**src/rtl/jc_arb_pkg.sv**
```systemverilog
// Shared constants and Johnson-code helpers for the slot arbiter.
package jc_arb_pkg;

    localparam int unsigned JC_W_DEF   = 4;
    localparam int unsigned NREQ_DEF   = 4;
    localparam int unsigned NSLOT_DEF  = 2 * JC_W_DEF;
    localparam int unsigned SLOT_W_DEF = $clog2(NSLOT_DEF);
    localparam int unsigned ID_W_DEF   = $clog2(NREQ_DEF);

    // Number of set bits among the low w bits of js.
    function automatic int unsigned js_popcount(input logic [31:0] js, input int unsigned w);
        int unsigned pc;
        pc = 0;
        for (int unsigned i = 0; i < 32; i++) begin
            if (i < w && js[5'(i)]) pc++;
        end
        return pc;
    endfunction

    // Slot number of a Johnson code: rising half counts ones, falling half counts down from 2w.
    function automatic int unsigned js_to_slot(input logic [31:0] js, input int unsigned w);
        int unsigned pc;
        pc = js_popcount(js, w);
        return js[5'(w - 1)] ? (2 * w - pc) : pc;
    endfunction

    // A w-bit Johnson code has at most one 0/1 boundary between adjacent bits.
    function automatic logic js_legal(input logic [31:0] js, input int unsigned w);
        int unsigned tr;
        tr = 0;
        for (int unsigned i = 0; i < 31; i++) begin
            if ((i + 1) < w && (js[5'(i)] != js[5'(i + 1)])) tr++;
        end
        return (tr <= 1);
    endfunction

endpackage

```
**src/rtl/jc_slot_arbiter_seq.sv**
```systemverilog
// Johnson slot sequencer with illegal-state recovery and sticky error flag.
module jc_seq
    import jc_arb_pkg::*;
#(
    parameter int unsigned JC_W = JC_W_DEF
) (
    input  logic            clk,
    input  logic            rst,
    input  logic            en,
    output logic [JC_W-1:0] js,
    output logic            js_err
);

    logic [JC_W-1:0] js_q;
    logic [JC_W-1:0] js_d;
    logic            js_err_q;
    logic            js_err_d;
    logic            legal_c;

    // Next Johnson state; an illegal code snaps back to zero regardless of en.
    always_comb begin
        legal_c  = js_legal(32'(js_q), JC_W);
        js_d     = js_q;
        js_err_d = js_err_q;
        if (!legal_c) begin
            js_d     = '0;
            js_err_d = 1'b1;
        end else if (en) begin
            js_d = {js_q[JC_W-2:0], ~js_q[JC_W-1]};
        end
    end

    // State and sticky error registers.
    always_ff @(posedge clk or posedge rst) begin
        if (rst) begin
            js_q     <= '0;
            js_err_q <= 1'b0;
        end else begin
            js_q     <= js_d;
            js_err_q <= js_err_d;
        end
    end

    assign js     = js_q;
    assign js_err = js_err_q;

endmodule

```
**src/rtl/jc_slot_arbiter.sv**
```systemverilog
// Time-division arbiter: Johnson-sequenced slots, programmable owner table,
// optional round-robin reuse of slots whose owner is idle.
module jc_slot_arbiter
    import jc_arb_pkg::*;
#(
    parameter int unsigned JC_W      = JC_W_DEF,
    parameter int unsigned NREQ      = NREQ_DEF,
    parameter bit          WORK_CONS = 1'b1,
    localparam int unsigned NSLOT    = 2 * JC_W,
    localparam int unsigned SLOT_W   = $clog2(NSLOT),
    localparam int unsigned ID_W     = $clog2(NREQ)
) (
    input  logic              clk,
    input  logic              rst,
    input  logic              en,
    input  logic [NREQ-1:0]   req,
    output logic [NREQ-1:0]   gnt,
    output logic              gnt_vld,
    output logic [ID_W-1:0]   gnt_id,
    output logic [SLOT_W-1:0] gnt_slot,
    output logic [JC_W-1:0]   js,
    output logic [SLOT_W-1:0] slot_idx,
    input  logic              cfg_we,
    input  logic [SLOT_W-1:0] cfg_slot,
    input  logic [ID_W-1:0]   cfg_owner,
    output logic              cfg_err,
    output logic              js_err
);

    logic [ID_W-1:0]   owner_q [NSLOT];
    logic [ID_W-1:0]   owner_d [NSLOT];
    logic [NREQ-1:0]   gnt_q;
    logic [NREQ-1:0]   gnt_d;
    logic              gnt_vld_q;
    logic [ID_W-1:0]   gnt_id_q;
    logic [ID_W-1:0]   gnt_id_d;
    logic [SLOT_W-1:0] gnt_slot_q;
    logic              cfg_err_q;
    logic              cfg_err_d;
    logic [ID_W-1:0]   owner_c;
    logic [ID_W-1:0]   idx_c;
    logic              found_c;
    logic              owner_ok_c;
    logic              slot_ok_c;
    logic              cfg_ok_c;

    jc_seq #(
        .JC_W (JC_W)
    ) u_seq (
        .clk    (clk),
        .rst    (rst),
        .en     (en),
        .js     (js),
        .js_err (js_err)
    );

    assign slot_idx = SLOT_W'(js_to_slot(32'(js), JC_W));

    // Range checks only exist when the field can encode out-of-range values.
    if (NREQ == (1 << ID_W)) begin : g_own_full
        assign owner_ok_c = 1'b1;
    end else begin : g_own_chk
        assign owner_ok_c = (32'(cfg_owner) < NREQ);
    end

    if (NSLOT == (1 << SLOT_W)) begin : g_slot_full
        assign slot_ok_c = 1'b1;
    end else begin : g_slot_chk
        assign slot_ok_c = (32'(cfg_slot) < NSLOT);
    end

    assign cfg_ok_c = owner_ok_c && slot_ok_c;

    // Arbitration: slot owner first, then optional round-robin scan after the owner.
    always_comb begin
        owner_c  = (32'(slot_idx) < NSLOT) ? owner_q[slot_idx] : '0;
        gnt_d    = '0;
        gnt_id_d = '0;
        idx_c    = '0;
        found_c  = 1'b0;
        if (en) begin
            if (req[owner_c]) begin
                found_c  = 1'b1;
                gnt_id_d = owner_c;
            end else if (WORK_CONS) begin
                for (int unsigned k = 1; k < NREQ; k++) begin
                    idx_c = ID_W'((32'(owner_c) + k) % NREQ);
                    if (!found_c && req[idx_c]) begin
                        found_c  = 1'b1;
                        gnt_id_d = idx_c;
                    end
                end
            end
        end
        if (found_c) gnt_d[gnt_id_d] = 1'b1;
    end

    // Slot-table update; a write to the live slot lands after this edge's arbitration.
    always_comb begin
        owner_d   = owner_q;
        cfg_err_d = cfg_we && !cfg_ok_c;
        if (cfg_we && cfg_ok_c) owner_d[cfg_slot] = cfg_owner;
    end

    // Grant, config-error and owner-table registers.
    always_ff @(posedge clk or posedge rst) begin
        if (rst) begin
            gnt_q      <= '0;
            gnt_vld_q  <= 1'b0;
            gnt_id_q   <= '0;
            gnt_slot_q <= '0;
            cfg_err_q  <= 1'b0;
            for (int unsigned s = 0; s < NSLOT; s++) begin
                owner_q[SLOT_W'(s)] <= ID_W'(s % NREQ);
            end
        end else begin
            gnt_q     <= gnt_d;
            gnt_vld_q <= found_c;
            gnt_id_q  <= gnt_id_d;
            if (en) gnt_slot_q <= slot_idx;
            cfg_err_q <= cfg_err_d;
            owner_q   <= owner_d;
        end
    end

    assign gnt      = gnt_q;
    assign gnt_vld  = gnt_vld_q;
    assign gnt_id   = gnt_id_q;
    assign gnt_slot = gnt_slot_q;
    assign cfg_err  = cfg_err_q;

endmodule

```
**config.mk**
```make
export PLATFORM = ihp-sg13g2
export DESIGN_NAME = jc_slot_arbiter
export DESIGN_NICKNAME = d
export VERILOG_FILES = /design/src/rtl/jc_arb_pkg.sv /design/src/rtl/jc_slot_arbiter_seq.sv /design/src/rtl/jc_slot_arbiter.sv
export SDC_FILE = /design/constraint.sdc
export NUM_CORES = 1
export LEC_CHECK = 0
export ABC_CLOCK_PERIOD_IN_PS = 2000
export BUFFER_PORTS_ARGS = -buffer_cell sg13g2_buf_4
export CORE_MARGIN = 22
export CORE_UTILIZATION = 58
export CTS_BUF_LIST = sg13g2_buf_8
export CTS_CLUSTER_DIAMETER = 200
export CTS_CLUSTER_SIZE = 6
export DETAILED_ROUTE_END_ITERATION = 8
export GPL_TIMING_DRIVEN = 0
export PLACE_DENSITY = 0.83
export SYNTH_ARGS = -nofsm -noshare
export SYNTH_HDL_FRONTEND = slang
export SYNTH_HIERARCHICAL = 1
export SYNTH_SLANG_ARGS = --single-unit
```
**constraint.sdc**
```tcl
create_clock -name clk -period 2 [get_ports clk]
set_input_delay 0.2 -clock clk [delete_from_list [all_inputs] [get_ports clk]]
set_output_delay 0.2 -clock clk [all_outputs]
set_load 0.01 [all_outputs]
```
**ihp-sg13g2_excerpts/config.mk**
```make
# Excerpt of ihp-sg13g2/config.mk
# A value set with ?= is a default, which the design's own settings replace.
export DONT_USE_CELLS += \
sg13g2_lgcp_1 \
sg13g2_sighold \
sg13g2_slgcp_1 \
sg13g2_dfrbp_2
export IO_PLACER_V ?= Metal2
export IO_PLACER_H ?= Metal3
export MIN_ROUTING_LAYER    ?= Metal2
export MAX_ROUTING_LAYER    ?= Metal5
```
**ihp-sg13g2_excerpts/tech.lef**
```lef
# Excerpt of ihp-sg13g2/lef/sg13g2_tech.lef
LAYER Metal1
  TYPE ROUTING ;
  DIRECTION HORIZONTAL ;
  PITCH 0.42 ;
  WIDTH 0.16 ;
END Metal1
LAYER Metal2
  TYPE ROUTING ;
  DIRECTION VERTICAL ;
  PITCH 0.48 ;
  WIDTH 0.20 ;
END Metal2
LAYER Metal3
  TYPE ROUTING ;
  DIRECTION HORIZONTAL ;
  PITCH 0.42 ;
  WIDTH 0.20 ;
END Metal3
LAYER Metal4
  TYPE ROUTING ;
  DIRECTION VERTICAL ;
  PITCH 0.48 ;
  WIDTH 0.20 ;
END Metal4
LAYER Metal5
  TYPE ROUTING ;
  DIRECTION HORIZONTAL ;
  PITCH 0.42 ;
  WIDTH 0.20 ;
END Metal5
# Excerpt of ihp-sg13g2/lef/sg13g2_stdcell.lef
SITE CoreSite
  CLASS CORE ;
  SIZE 0.48 BY 3.78 ;
END CoreSite
```
**ihp-sg13g2_excerpts/setRC.tcl**
```tcl
# Excerpt of ihp-sg13g2/setRC.tcl
# Resistance in kohm and capacitance in pF, per um of wire. Final timing uses extracted values instead.
set_layer_rc -layer Metal2 -resistance 2.53519E-03 -capacitance 1.69121E-04
set_layer_rc -layer Metal3 -resistance 1.54329E-03 -capacitance 1.82832E-04
set_layer_rc -layer Metal4 -resistance 6.31424E-04 -capacitance 1.66454E-04
set_layer_rc -layer Metal5 -resistance 6.84051E-04 -capacitance 8.57431E-05
set_wire_rc -signal -resistance 2.07259E-03 -capacitance 1.73072E-04
set_wire_rc -clock -resistance 2.48603E-03 -capacitance 1.44812E-04
```
**ihp-sg13g2_excerpts/cells.lib**
```liberty
/* Excerpt of the cell library that the flow read, with its values unchanged. Cells: for some kinds
   of gate, the type with the most total area after synthesis of the first run. Some cells of the
   worst setup path after layout of the first run are included. Delay tables are given for some arcs
   of that path. Where several tables fit an arc's edges, the slowest sets its delay; tables that
   set no delay on this path are left out. The other tables are samples, cut to their first index
   points. Other cells, attributes and tables are omitted. */
/* ihp-sg13g2/lib/sg13g2_stdcell_typ_1p20V_25C.lib */
library (sg13g2_stdcell_typ_1p20V_25C) {
  delay_model : table_lookup;
  capacitive_load_unit (1,pf);
  leakage_power_unit : "1pW";
  time_unit : "1ns";
  voltage_unit : "1V";
  input_threshold_pct_fall : 50;
  input_threshold_pct_rise : 50;
  nom_temperature : 25;
  nom_voltage : 1.2;
  output_threshold_pct_fall : 50;
  output_threshold_pct_rise : 50;
  slew_lower_threshold_pct_fall : 20;
  slew_lower_threshold_pct_rise : 20;
  slew_upper_threshold_pct_fall : 80;
  slew_upper_threshold_pct_rise : 80;
  operating_conditions (sg13g2_stdcell_typ_1p20V_25C) {
    process : 1;
    temperature : 25;
    voltage : 1.2;
  }
  power_lut_template (POWER_7x7ds1) {
    variable_1 : input_transition_time;
    variable_2 : total_output_net_capacitance;
  }
  lu_table_template (TIMING_DELAY_7x7ds1) {
    variable_1 : input_net_transition;
    variable_2 : total_output_net_capacitance;
  }
  power_lut_template (passive_POWER_7x1ds1) {
    variable_1 : input_transition_time;
  }
  cell (sg13g2_a22oi_1) {
    area : 10.8486;
    pin (Y) {
      direction : "output";
      function : "!((A1*A2)+(B1*B2))";
      timing () {
        related_pin : "A1";
        timing_sense : negative_unate;
        timing_type : combinational;
        when : "(A2 * B1)";
        cell_fall (TIMING_DELAY_7x7ds1) {
          index_1 ("0.0186, 0.0966, 0.174, 0.3294, 0.6408, 1.263, 2.5074");
          index_2 ("0.001, 0.0234, 0.039, 0.0648, 0.108, 0.18, 0.3");
          values ( \
            "0.0444888, 0.13967, 0.203851, 0.309468, 0.486088, 0.779738, 1.26916", \
            "0.0760862, 0.181709, 0.246306, 0.351995, 0.528418, 0.822452, 1.31172", \
            "0.0964667, 0.219119, 0.286968, 0.394017, 0.570446, 0.864198, 1.35382", \
            "0.125164, 0.278817, 0.357611, 0.473245, 0.653671, 0.947439, 1.43627", \
            "0.165257, 0.368365, 0.467166, 0.605635, 0.80794, 1.11461, 1.60538", \
            "0.218782, 0.495993, 0.626001, 0.805434, 1.05386, 1.40935, 1.93562", \
            "0.289321, 0.667657, 0.847273, 1.08691, 1.41549, 1.86299, 2.49097" \
          );
        }
      }
    }
    pin (A1) {
      direction : "input";
      capacitance : 0.00310361;
      rise_capacitance : 0.00308057;
      fall_capacitance : 0.00312665;
    }
    pin (A2) {
      direction : "input";
      capacitance : 0.00309569;
      rise_capacitance : 0.00314706;
      fall_capacitance : 0.00304433;
    }
    pin (B1) {
      direction : "input";
      capacitance : 0.00303787;
      rise_capacitance : 0.00317505;
      fall_capacitance : 0.0029007;
    }
    pin (B2) {
      direction : "input";
      capacitance : 0.00301539;
      rise_capacitance : 0.00307879;
      fall_capacitance : 0.002952;
    }
  }
  cell (sg13g2_buf_1) {
    area : 7.2576;
    pin (X) {
      direction : "output";
      function : "A";
      timing () {
        related_pin : "A";
        timing_sense : positive_unate;
        timing_type : combinational;
        cell_fall (TIMING_DELAY_7x7ds1) {
          index_1 ("0.0186, 0.0966, 0.174, 0.3294, 0.6408, 1.263, 2.5074");
          index_2 ("0.001, 0.0234, 0.039, 0.0648, 0.108, 0.18, 0.3");
          values ( \
            "0.0526983, 0.107891, 0.142774, 0.200168, 0.296146, 0.455843, 0.722237", \
            "0.0854813, 0.142136, 0.177085, 0.234525, 0.330515, 0.491617, 0.756459", \
            "0.105421, 0.163464, 0.198522, 0.256115, 0.352066, 0.511884, 0.778005", \
            "0.132725, 0.194589, 0.229552, 0.287209, 0.383192, 0.54323, 0.809102", \
            "0.16867, 0.237272, 0.27227, 0.32979, 0.425438, 0.585066, 0.851331", \
            "0.212305, 0.292907, 0.329177, 0.387075, 0.482603, 0.641712, 0.908017", \
            "0.262584, 0.362418, 0.402889, 0.463657, 0.559591, 0.719389, 0.985341" \
          );
        }
      }
    }
    pin (A) {
      direction : "input";
      capacitance : 0.00226339;
      rise_capacitance : 0.00229273;
      fall_capacitance : 0.00223405;
    }
  }
  cell (sg13g2_dfrbpq_1) {
    area : 48.9888;
    cell_leakage_power : 510.516;
    pin (Q) {
      direction : "output";
      function : "IQ";
    }
    pin (CLK) {
      direction : "input";
      capacitance : 0.00276968;
      rise_capacitance : 0.00296935;
      fall_capacitance : 0.00253673;
      internal_power () {
        rise_power (passive_POWER_7x1ds1) {
          index_1 ("0.0186, 0.0966");
          values ( \
            "0.0110468, 0.0106605" \
          );
        }
      }
    }
    pin (D) {
      direction : "input";
      capacitance : 0.00141962;
      rise_capacitance : 0.00140953;
      fall_capacitance : 0.00142972;
    }
    pin (RESET_B) {
      direction : "input";
      capacitance : 0.00508666;
      rise_capacitance : 0.00509659;
      fall_capacitance : 0.00507838;
    }
    ff (IQ,IQN) {
      clear : "RESET_B'";
      clocked_on : "CLK";
      next_state : "D";
    }
  }
  cell (sg13g2_mux2_1) {
    area : 18.144;
    cell_leakage_power : 246.339;
    pin (X) {
      direction : "output";
      function : "(!S*A0)+(S*A1)";
    }
    pin (A0) {
      direction : "input";
      capacitance : 0.00278055;
      rise_capacitance : 0.00282301;
      fall_capacitance : 0.00273808;
    }
    pin (A1) {
      direction : "input";
      capacitance : 0.00288461;
      rise_capacitance : 0.0029269;
      fall_capacitance : 0.00284232;
    }
    pin (S) {
      direction : "input";
      capacitance : 0.00505031;
      rise_capacitance : 0.00509659;
      fall_capacitance : 0.00500403;
    }
  }
  cell (sg13g2_nand2_1) {
    area : 7.2576;
    cell_leakage_power : 81.2456;
    pin (Y) {
      direction : "output";
      function : "!(A*B)";
    }
    pin (A) {
      direction : "input";
      capacitance : 0.00288593;
      rise_capacitance : 0.00292764;
      fall_capacitance : 0.00284422;
    }
    pin (B) {
      direction : "input";
      capacitance : 0.00297812;
      rise_capacitance : 0.00309603;
      fall_capacitance : 0.0028602;
    }
  }
  cell (sg13g2_o21ai_1) {
    area : 9.072;
    cell_leakage_power : 126.64;
    pin (Y) {
      direction : "output";
      function : "!((A1+A2)*B1)";
      internal_power () {
        related_pin : "B1";
        rise_power (POWER_7x7ds1) {
          index_1 ("0.0186, 0.0966, 0.174");
          index_2 ("0.001, 0.0234, 0.039");
          values ( \
            "0.00172614, 0.00224959, 0.00224182", \
            "0.00156982, 0.00200902, 0.00204874", \
            "0.00172095, 0.00186158, 0.00200056" \
          );
        }
      }
    }
    pin (A1) {
      direction : "input";
      capacitance : 0.00337155;
      rise_capacitance : 0.00346418;
      fall_capacitance : 0.00327892;
    }
    pin (A2) {
      direction : "input";
      capacitance : 0.0033406;
      rise_capacitance : 0.00352754;
      fall_capacitance : 0.00315366;
    }
    pin (B1) {
      direction : "input";
      capacitance : 0.00320963;
      rise_capacitance : 0.00329962;
      fall_capacitance : 0.00311964;
    }
  }
}
```
Word level (Yosys, flattened, before mapping)
Cells that the tools add are included.

word-level totals
  flip-flop bits (word level) = 31
  bits of input ports = 13
  output and inout port bits = 19

cells by class
  add/subtract/negate cells = 9
  $lt $le $gt $ge = 10
  eq/ne operators = 4
  muxes and demuxes = 41
  bitwise operators = 3
  reductions and logical operators = 6

operators with widths
  kind                                                             number
  adder 32 x 1 -> 32 bit, second input constant                    2
  2-to-1 mux 32 bit                                                2
  less-or-equal comparator 32 x 1 -> 1 bit, second input constant  1
  2-to-1 mux 2 bit                                                 9
  bitwise mux 16 bit                                               1
  2-to-1 mux 1 bit                                                 16
  less-than comparator 2 x 3 -> 1 bit, second input constant       5
  2-to-1 mux 4 bit                                                 3
  2-to-1 mux 3 bit                                                 3
  binary-select mux 1 bit (select 2 bit)                           4
  greater-or-equal comparator 4 bit, second input constant         2
  inverter 3 -> 4 bit                                              2
  binary-select mux 2 bit (select 3 bit)                           1
  demux 2 bit (select 3 bit)                                       1
  adder 2 bit, second input constant                               2
  logical AND 1 bit                                                4
  less-than comparator 4 x 1 -> 1 bit, second input constant       1
  adder 2 x 1 -> 3 bit, second input constant                      1
  adder 3 x 1 -> 3 bit, second input constant                      1
  inequality test 1 bit                                            3
  subtractor 1 x 3 -> 3 bit, first input constant                  1
  adder 1 x 1 -> 2 bit, second input constant                      1
  adder 2 x 1 -> 2 bit, second input constant                      1
  demux 1 bit (select 2 bit)                                       1
  other kinds (4)                                                  5

Logic depth before layout (Yosys ltp)
Gate-level depths: netlist of the first run.

  word-level depth = 34
  mapped depth = 8
  depth with buffers taken out = 7

Cells and area by module
Netlist of the first run, hierarchy kept.

modules (own cells, without submodules)
  module           instances  cells an instance  area an instance (um^2)
  jc_slot_arbiter  1          163                2678.0
  jc_seq           1          37                 540.7

Worst setup path before layout of the first run
Ideal clock, no wire load.

  path kind = register to register
  start = reg u_seq.js_q[1] (netlist: u_seq/js[1])
  end = reg gnt_q[0] (netlist: gnt[0])
  setup time = 0.136 ns
  arrival time = 1.331 ns
  setup slack = 0.533 ns
  cell stages (with the launch flop) = 9
  clock period less this slack = 1.467 ns
  path through = dfrbpq_1 -> buf_8 -> nand3_1 -> and2_1 -> a221oi_1 -> nor2b_1 -> a221oi_1 -> nor4_1 -> nor4_2

between the ends
  longest elaborated chain between the ends = 32
  elaborated cells on any way between the ends = 46

RTL lines
  element                                                                                                                         RTL line                   text
  start, declared                                                                                                                 jc_slot_arbiter_seq.sv:14  logic [JC_W-1:0] js_q;
  start signal, assigned                                                                                                          jc_slot_arbiter_seq.sv:39  js_q <= js_d;
  2-to-1 mux 2 bit (*)                                                                                                            jc_arb_pkg.sv:15           if (i < w && js[5'(i)]) pc++;
  adder 2 x 1 -> 3 bit                                                                                                            jc_arb_pkg.sv:15
  2-to-1 mux 3 bit (*)                                                                                                            jc_arb_pkg.sv:15
  adder 3 x 1 -> 3 bit                                                                                                            jc_arb_pkg.sv:15
  2-to-1 mux 3 bit (*)                                                                                                            jc_arb_pkg.sv:15
  subtractor 1 x 3 -> 3 bit                                                                                                       jc_arb_pkg.sv:24           return js[5'(w - 1)] ? (2 * w - pc) : pc;
  2-to-1 mux 3 bit (*)                                                                                                            jc_arb_pkg.sv:24
  inverter 3 -> 4 bit (not written as such) (*)                                                                                   jc_slot_arbiter.sv:76      owner_c = (32'(slot_idx) < NSLOT) ? owner_q[slot_idx] : '0;
  [17 not listed]                                                                                                                 -
  2-to-1 mux 2 bit                                                                                                                jc_slot_arbiter.sv:82      if (req[owner_c]) begin
  2-to-1 mux 2 bit                                                                                                                jc_slot_arbiter.sv:81      if (en) begin
  less-than comparator 2 x 3 -> 1 bit (not written as such) / greater-or-equal comparator 2 x 1 -> 1 bit (equally long branches)  jc_slot_arbiter.sv:95      if (found_c) gnt_d[gnt_id_d] = 1'b1;
  logical AND 1 bit (not written as such)                                                                                         jc_slot_arbiter.sv:95
  2-to-1 mux 1 bit (not written as such)                                                                                          jc_slot_arbiter.sv:95
  demux 1 bit (select 2 bit)                                                                                                      jc_slot_arbiter.sv:95
  2-to-1 mux 4 bit (*)                                                                                                            jc_slot_arbiter.sv:95
  named net gnt_d[0]                                                                                                              jc_slot_arbiter.sv:33      logic [NREQ-1:0] gnt_d;
  end signal, assigned                                                                                                            jc_slot_arbiter.sv:117     gnt_q <= gnt_d;
  end, declared                                                                                                                   jc_slot_arbiter.sv:32      logic [NREQ-1:0] gnt_q;

Mark *: on every way through the listed nets, which the timed path passes. The rest lies on a longest branch. The select of a mux whose other input is x is not followed.
A chain may end at the register's enable or synchronous reset.

Worst setup path after layout of the first run
Same ends and word-level chain as after synthesis.

Cells and area after synthesis of the first run, for the excerpt's cell types
instances and area
  cell              number  area of all instances (um^2)
  dfrbpq_1          31      1518.7
  o21ai_1           26      235.9
  mux2_1            9       163.3
  nand2_1           17      123.4
  a22oi_1           3       32.5
  buf_1             2       14.5
  other types (26)  112     1130.4
  all cells         200     3218.6

Worst setup path after layout of the first run, arc by arc
Extracted parasitics: loads include the wires, and delays are computed at the effective capacitance, not at the whole load.

start of the path
  path kind = register to register
  launch clock arrival = 0.1685 ns

arcs
  cell      pins      edges         input wire delay (ns)  input slew (ns)  fanout  load capacitance (pF)  cell delay (ns)
  dfrbpq_1  CLK to Q  rise to fall  0.0000                 0.0240           4       0.0153                 0.1919
  buf_2     A to X    fall to fall  0.0002                 0.0550           8       0.0411                 0.1317
  buf_8     A to X    fall to fall  0.0010                 0.0756           3       0.0118                 0.0940
  buf_1     A to X    fall to fall  0.0001                 0.0220           8       0.0320                 0.1282
  o21ai_1   A1 to Y   fall to rise  0.0002                 0.1044           3       0.0187                 0.2246
  nand2b_1  B to Y    rise to fall  0.0001                 0.2153           2       0.0113                 0.1409
  o21ai_1   A2 to Y   fall to rise  0.0001                 0.0982           4       0.0194                 0.2229
  a22oi_1   A1 to Y   rise to fall  0.0003                 0.2212           1       0.0046                 0.1263
  nor4_1    D to Y    fall to rise  0.0000                 0.0937           2       0.0093                 0.1952
  nor4_1    D to Y    rise to fall  0.0001                 0.2123           2       0.0124                 0.1214
  nor4_2    B to Y    fall to rise  0.0002                 0.0906           1       0.0020                 0.1359

end of the path
  arrival time = 1.8837 ns
  required time = 2.0323 ns
  setup slack = 0.1486 ns

==> reports/metrics.yaml, run 1 <==
run_status:
  status: "finished, final reports clean"
synth:
  yosys.area_share.simple: 0.253
  syn-cell-area_um2: 3220
  ys_warn_count: 4
  synth-xor-area-share: 0.0180
  post_synth.cell_area_avg_um2: 16.1
  synth_nets: 213
  synth_compound_gate_area_share: 0.141
  synth_comb_area_leader: "simple AND/OR/NAND/NOR gates"
  synth.distinct_cells: 32
  synthMuxAreaShare: 0.0507
  ys_seq_area_frac: 0.472
  synthCells: 200
  synth.ff_latch_count: 31
timing:
  finalClockSkew_ns: 0.00323
  setup-violations-final: 0
  worst_slew_pin_slew_ns: 0.267
  drv_fanout: 0
  fin_crit_sh: 0.926
  tns_ns: 0
  finalWorstSetupSlack_ns: 0.149
  max_freq_mhz: 540
  drv_slew: 0
  post-route-min-period_ns: 1.85
  holdWs_ns: 0.203
  hold_viol_final: 0
  rsz0062_at_grt: "no"
  relSlewSlack: 0.894
final_layout:
  antenna_cells: 0
  nets: 272
  final_area_um2: 4010
  final_cell_mix: "dfrbpq_1, buf_4, o21ai_1, inv_1, nand2_1"
  syn_to_final_growth_pct: 24.6
  fin_util: 0.750
  drive_gt1_frac: 0.202
  final_common_cell: "dfrbpq_1"
drt:
  drc: 0
  wl_per_cell_um: 24.3
  antenna_left: 0
  avgViaCountPerCell: 6.57
  drtIter0Drc: 121
  vias: 1695
  drtPass1Iterations: 4
  wl_um: 6270
worst_setup_path:
  cp-end-kind: "register"
  r2r_slack_ns: 0.15
  crit_type: "reg -> reg"
  reg2reg_depth: 10
  worstReg2RegEnd: "gnt[0]"
  cp.arrival_ns: 1.88
  reg2reg_from: "u_seq/js[1]"
  cp_slowest_stage_delay_ns: 0.22
  critPathCapture: "gnt[0]"
  start_kind: "register"
  startpoint: "u_seq/js[1]"
  critical-path-slowest-cell: "o21ai_1"
  crit_fanout: 8
  critical_path.cell_chain: "buf_2, buf_8, buf_1, o21ai_1, nand2b_1, o21ai_1, a22oi_1, nor4_1, nor4_1, nor4_2"
  critPathRequiredTime_ns: 2.03
clocking:
  htree_levels: 3
  root_buffer: "buf_8"
  cts_tree: "done"
  insertion_delay_ns: 0.17
  cts_buffers: 9
  max-clock-path-buffers: 2
  cts.clk_slew.worst_paths_ns: 0.03
  cts_sinks: 31
floorplanning:
  die_h_um: 118
  io-pin-count: 32
  rows: 19
  die_w_um: 118
  tapCellCount: 0
  core-area_um2: 5340
  dieArea_um2: 14000
  initial_utilization: 0.602
pwr:
  p_comb_frac: 0.412
  swShare: 0.293
  p_switching_w: 0.000815
  irDropWorstVdd_mv: 3.15
  p_per_area_nw_per_um2: 694
  internal-power_w: 0.00197
  seqPwrFrac: 0.405
  p_leak_nw: 117
  clkPwrFrac: 0.183
grt:
  antenna_found_initial: 0
  grt_first_pass_wirelength_um: 10100
  overflow: 0
  track_usage: 0.0650
  grt_max_degree: 9
  first_global_vias: 1613
place:
  hpwl_um: 4880
  placedInstanceArea_um2: 3760
  port-buffer-count: 30
  dpl_worst_slack_ns: 0.0373
  place.gp.congestion: 0.499
run:
  maxCapViolCount: 0
min_path:
  hp-class: "in -> reg"
-- layer usage --
metal   global-route usage  wire (µm)
Metal5                   0          0
Metal4             0.00170        326
Metal3              0.0946       2630
Metal2               0.174       3320
-- registers in the layout (all words and copies together), names as in the netlist --
name and count:
owner_q 16, gnt 4, u_seq/js 4, gnt_slot 3, gnt_id 2, gnt_vld 1, u_seq/js_err 1
-- area by class of cell --
| type | count | area [µm²] |
|---|---|---|
| Sequential cell | 31 | 1520 |
| Multi-Input combinational cell | 145 | 1490 |
| Fill cell | 227 | 1330 |
| Timing Repair Buffer | 48 | 573 |
| Clock buffer | 9 | 212 |
| Buffer | 7 | 118 |
| Inverter | 16 | 87.1 |
| Tie cell | 1 | 7.26 |
| Clock inverter | 1 | 5.44 |
-- stage by stage --
stage | instances | power [W]
after floorplan | 200 | 0.00183
after global placement | 230 | 0.00216
after detailed placement | 244 | 0.00223
after CTS | 254 | 0.00275
after global routing | 258 | 0.00293
final | 258 | 0.00278
-- cell families after synthesis --
kind of cell    Yosys count
simple gates             87
compound gates           45
flops                    31
buf+inv                  23
mux                       9
xor+xnor                  4
other cells               1
-- cells in the mapped netlist --
library cell / number / share of area
nor3_1: 7 / 0.020
or2_1: 2 / 0.0056
or3_1: 2 / 0.0079
nor2b_1: 9 / 0.025
or4_1: 2 / 0.0090
mux2_1: 9 / 0.051
or4_2: 1 / 0.0051
nor4_2: 1 / 0.0068
xnor2_1: 3 / 0.014
nor3_2: 1 / 0.0051
a21o_1: 2 / 0.0079
buf_2: 1 / 0.0028
nand3_1: 11 / 0.031
xor2_1: 1 / 0.0045
nand4_1: 1 / 0.0034
nor2_1: 12 / 0.027
o21ai_1: 26 / 0.073
a21oi_1: 8 / 0.023
buf_8: 4 / 0.029
inv_1: 16 / 0.027
dfrbpq_1: 31 / 0.47
and2_1: 5 / 0.014
and3_1: 2 / 0.0079
nor4_1: 4 / 0.014
nand2_1: 17 / 0.038
buf_1: 2 / 0.0045
and3_2: 1 / 0.0039
nand2b_1: 6 / 0.017
a221oi_1: 6 / 0.027
nand3b_1: 3 / 0.012
tielo: 1 / 0.0023
a22oi_1: 3 / 0.010
-- critical path: cells and delay by family (launching register included) --
kind | cells | cell delay, ns
buf+inv | 3 | 0.35
flops | 1 | 0.19
simple gates | 4 | 0.60
compound gates | 3 | 0.57
-- worst min-delay path by stage --
stage / startpoint / to / slack (ns) / cells after the start
2_1_floorplan: owner_q[0] / owner_q[0] / 0.26 / 2
3_3_place_gp: owner_q[12] / owner_q[12] / 0.28 / 2
3_5_place_dp: owner_q[13] / owner_q[13] / 0.28 / 2
4_1_cts: cfg_owner[1] / owner_q[9] / 0.20 / 2
5_1_grt: cfg_owner[0] / owner_q[0] / 0.20 / 2
6_report: cfg_owner[0] / owner_q[0] / 0.20 / 2
-- repair_timing --
| item | CTS | global route |
|---|---|---|
| resized for setup | 0 | 3 |
| endpoints found under the setup margin | 0 | 5 |
| setup buffers | 0 | 4 |
| hold buffers | 0 | 0 |
-- power by group through the flow --
| stage | combinational, W | clock (W) | sequential, W |
|---|---|---|---|
| after floorplan | 0.000663 | 0 | 0.00117 |
| after global placement | 0.000984 | 0 | 0.00117 |
| after detailed placement | 0.00109 | 0 | 0.00113 |
| after CTS | 0.00110 | 0.000518 | 0.00113 |
| after global routing | 0.00125 | 0.000537 | 0.00114 |
| final | 0.00115 | 0.000510 | 0.00113 |
No activity file was read; power rests on OpenSTA's default activity.
==> run 2: changes to the inputs <==
--- a/config.mk
+++ b/config.mk
@@ -5,6 +5,7 @@
 export SDC_FILE = /design/constraint.sdc
 export NUM_CORES = 1
 export LEC_CHECK = 0
+export ABC_AREA = 1
 export ABC_CLOCK_PERIOD_IN_PS = 2000
 export BUFFER_PORTS_ARGS = -buffer_cell sg13g2_buf_4
 export CORE_MARGIN = 22
==> reports/metrics.yaml, run 2 <==
synth:
  synth.ff_latch_count: 31  # unchanged
  ys_warn_count: 4  # unchanged
  synth.distinct_cells: 23  # -28%
  yosysMostFrequentCell: "nand2_1"
  ys_top_cells_by_area: "dfrbpq_1, nand2_1, nand3_1"
  syn-cell-area_um2: 3290  # +2.1%
  synthCells: 248  # +24%
  post_synth.cell_area_avg_um2: 13.2  # -18%
  synth_nets: 261  # +23%
  synth_top_area_cell: "dfrbpq_1"
  ys_seq_area_frac: 0.462  # -0.00966
  ys.flop_type: "dfrbpq_1"
  synth_common_cells: "nand2_1, dfrbpq_1, nand3_1"
  yosysTopAreaCellShare: 0.462  # -0.00966
final_layout:
  syn_to_final_growth_pct: 26.0
  fin_util: 0.770  # +0.0191
  layout.area.seq_um2: 1530  # +0.48%
  multi_input_area_um2: 1540  # +3.7%
  regMostFlops: "owner_q"
  largest_register_ffs: 16  # unchanged
  final_common_cell: "nand2_1"
  final_area_um2: 4140  # +3.2%
  antenna_cells: 0  # unchanged
  final_cell_mix: "nand2_1, buf_4, inv_1, nand3_1, dfrbpq_1"
  nets: 323  # +19%
  drive_gt1_frac: 0.210  # +0.00881
  fill_cells: 250  # +10%
grt:
  grt_first_pass_wirelength_um: 9460  # -5.9%
  grt_max_degree: 9  # unchanged
  antenna_found_initial: 0  # unchanged
  track_usage: 0.0606  # -0.00442
  overflow: 0  # unchanged
  first_global_vias: 1614  # +0.062%
clocking:
  cts_buffers: 9  # unchanged
  cts.clk_slew.worst_paths_ns: 0.02  # about the same
  cts_sinks: 31  # unchanged
  insertion_delay_ns: 0.17  # about the same
  root_buffer: "buf_8"
  cts_tree: "done"
  max-clock-path-buffers: 2  # unchanged
  htree_levels: 3  # unchanged
floorplanning:
  initial_utilization: 0.611  # +0.00862
  die_w_um: 119  # +0.65%
  core-area_um2: 5380  # +0.65%
  io-pin-count: 32  # unchanged
  dieArea_um2: 14200  # +1.3%
  rows: 19  # unchanged
  die_h_um: 119  # +0.65%
  tapCellCount: 0  # unchanged
min_path:
  hp-class: "in -> reg"
  hp-start: "cfg_owner[0]"
timing:
  worst_slew_pin_slew_ns: 0.273  # +0.00661 ns
  holdWs_ns: 0.193  # -0.0104 ns
  max_freq_mhz: 551  # +1.9%
  hold_viol_final: 0  # unchanged
  fin_crit_sh: 0.908  # -0.0175
  post-route-min-period_ns: 1.82  # -0.0351 ns
  finalWorstSetupSlack_ns: 0.184  # +0.0351 ns
  drv_fanout: 0  # unchanged
  relSlewSlack: 0.891  # -0.00264
  setup-violations-final: 0  # unchanged
  drv_slew: 0  # unchanged
  finalClockSkew_ns: 0.00281  # -0.000421 ns
place:
  place.gp.congestion: 0.492  # -1.4%
  dpl_worst_slack_ns: -0.139  # -0.176 ns
  hpwl_um: 4610  # -5.6%
  port-buffer-count: 30  # unchanged
  placedInstanceArea_um2: 3780  # +0.63%
worst_setup_path:
  critical_path.cell_chain: "buf_8, nor2_1, o21ai_1, xnor2_1, nand2_1, nor2b_1, nand2_2, nand2_2, buf_4, nand2_1, nand2_1, nor2_1, nor2_1, nand2_1, nand2_1, nand2_2, nand2_1, inv_1, nor2_1"
  r2r_slack_ns: 0.18  # +0.04 ns
  startpoint: "u_seq/js[0]"
  worstReg2RegEnd: "gnt[0]"
  critical-path-slowest-cell: "xnor2_1"
  reg2reg_depth: 19  # +9
  cp.arrival_ns: 1.86  # -0.02 ns
  critPathRequiredTime_ns: 2.05  # +0.02 ns
  reg2reg_from: "u_seq/js[0]"
  cp-end-kind: "register"
  cpMostUsedCell: "nand2_1"
  crit_fanout: 8  # unchanged
  start_kind: "register"
  critPathCapture: "gnt[0]"
  cp_slowest_stage_delay_ns: 0.23  # about the same
  crit_type: "reg -> reg"
drt:
  wl_per_cell_um: 19.6  # -20%
  wl_metal4_um: 275  # -16%
  wl_metal2_um: 3330  # +0.42%
  drtIter0Drc: 82  # -32%
  antenna_left: 0  # unchanged
  drc: 0  # unchanged
  avgViaCountPerCell: 5.46  # -17%
  wl_um: 6040  # -3.6%
  vias: 1686  # -0.53%
  drtPass1Iterations: 4  # unchanged
  dr_wl_metal3_um: 2440  # -7.2%
run:
  maxCapViolCount: 0  # unchanged
run_status:
  status: "finished, final reports clean"
==> run 2: cell types whose count changed in the layout (fill, tap and decap cells not counted), sizes merged, moves of 5 or more <==
cell	previous run	this run
o21ai	26	19
nand3	11	27
nor2	12	25
a221oi	6	0
mux2	9	1
nor3	8	3
nor4	5	0
inv	17	33
nand2	17	76
==> run 2: cell type report <==
class / instances / area share
Sequential cell: 31 / 0.369
Timing Repair Buffer: 51 / 0.148
Clock inverter: 1 / 0.00132
Buffer: 3 / 0.00921
Multi-Input combinational cell: 181 / 0.373
Tie cell: 1 / 0.00175
Inverter: 32 / 0.0473
Clock buffer: 9 / 0.0513
==> run 2: through the flow <==
step,cells,setup TNS (ns)
detailed placement,286,-0.695
global placement,278,0
CTS,300,0
global route,309,-0.00841
floorplan,248,0
finish,309,0
==> run 2: critical path, delay by kind of cell (launching register included) <==
kind | cells | cell delay [ns]
AOI/OAI and AO/OA | 1 | 0.10
and+or+nand+nor | 14 | 0.92
DFF | 1 | 0.19
buffers and inverters | 3 | 0.24
xor gates and xnor gates | 1 | 0.23
==> run 2: worst min path at each step <==
stage,depth (start not counted),slack [ns],endpoint
after floorplan,2,0.27,owner_q[12]
after global placement,2,0.28,owner_q[3]
after detailed placement,2,0.28,owner_q[14]
after CTS,2,0.19,owner_q[3]
after global routing,2,0.19,owner_q[12]
final,2,0.19,owner_q[12]
==> run 2: layer usage <==
| layer | vias to the layer above | track usage | part of all wire |
|---|---|---|---|
| Metal1 | 935 | - | - |
| Metal2 | 699 | 0.165 | 0.55 |
| Metal3 | 52 | 0.0878 | 0.40 |
| Metal4 | 0 | 0 | 0.046 |
| Metal5 | - | 0 | 0 |
==> run 2: repair_timing <==
action | CTS | global route
setup endpoints to repair | 7 | 7
pin swaps | 1 | 7
setup buffers | 4 | 10
hold endpoints to repair | 0 | 0
resized for setup | 2 | 10
hold buffers | 0 | 0
gates cloned | 0 | 0
==> run 2: cell families after synthesis <==
logic type,share of synthesized area
flip-flops,0.462
multiplexers,0.00552
AND/OR/NAND/NOR,0.374
XOR/XNOR,0.0133
AO/OA/AOI/OAI,0.0745
buffers and inverters,0.0685
other,0.00221
Power of run 2 is left out: the tool's default activity adds up to more than one toggle a clock period on the data nets, which glitch-free logic cannot reach.
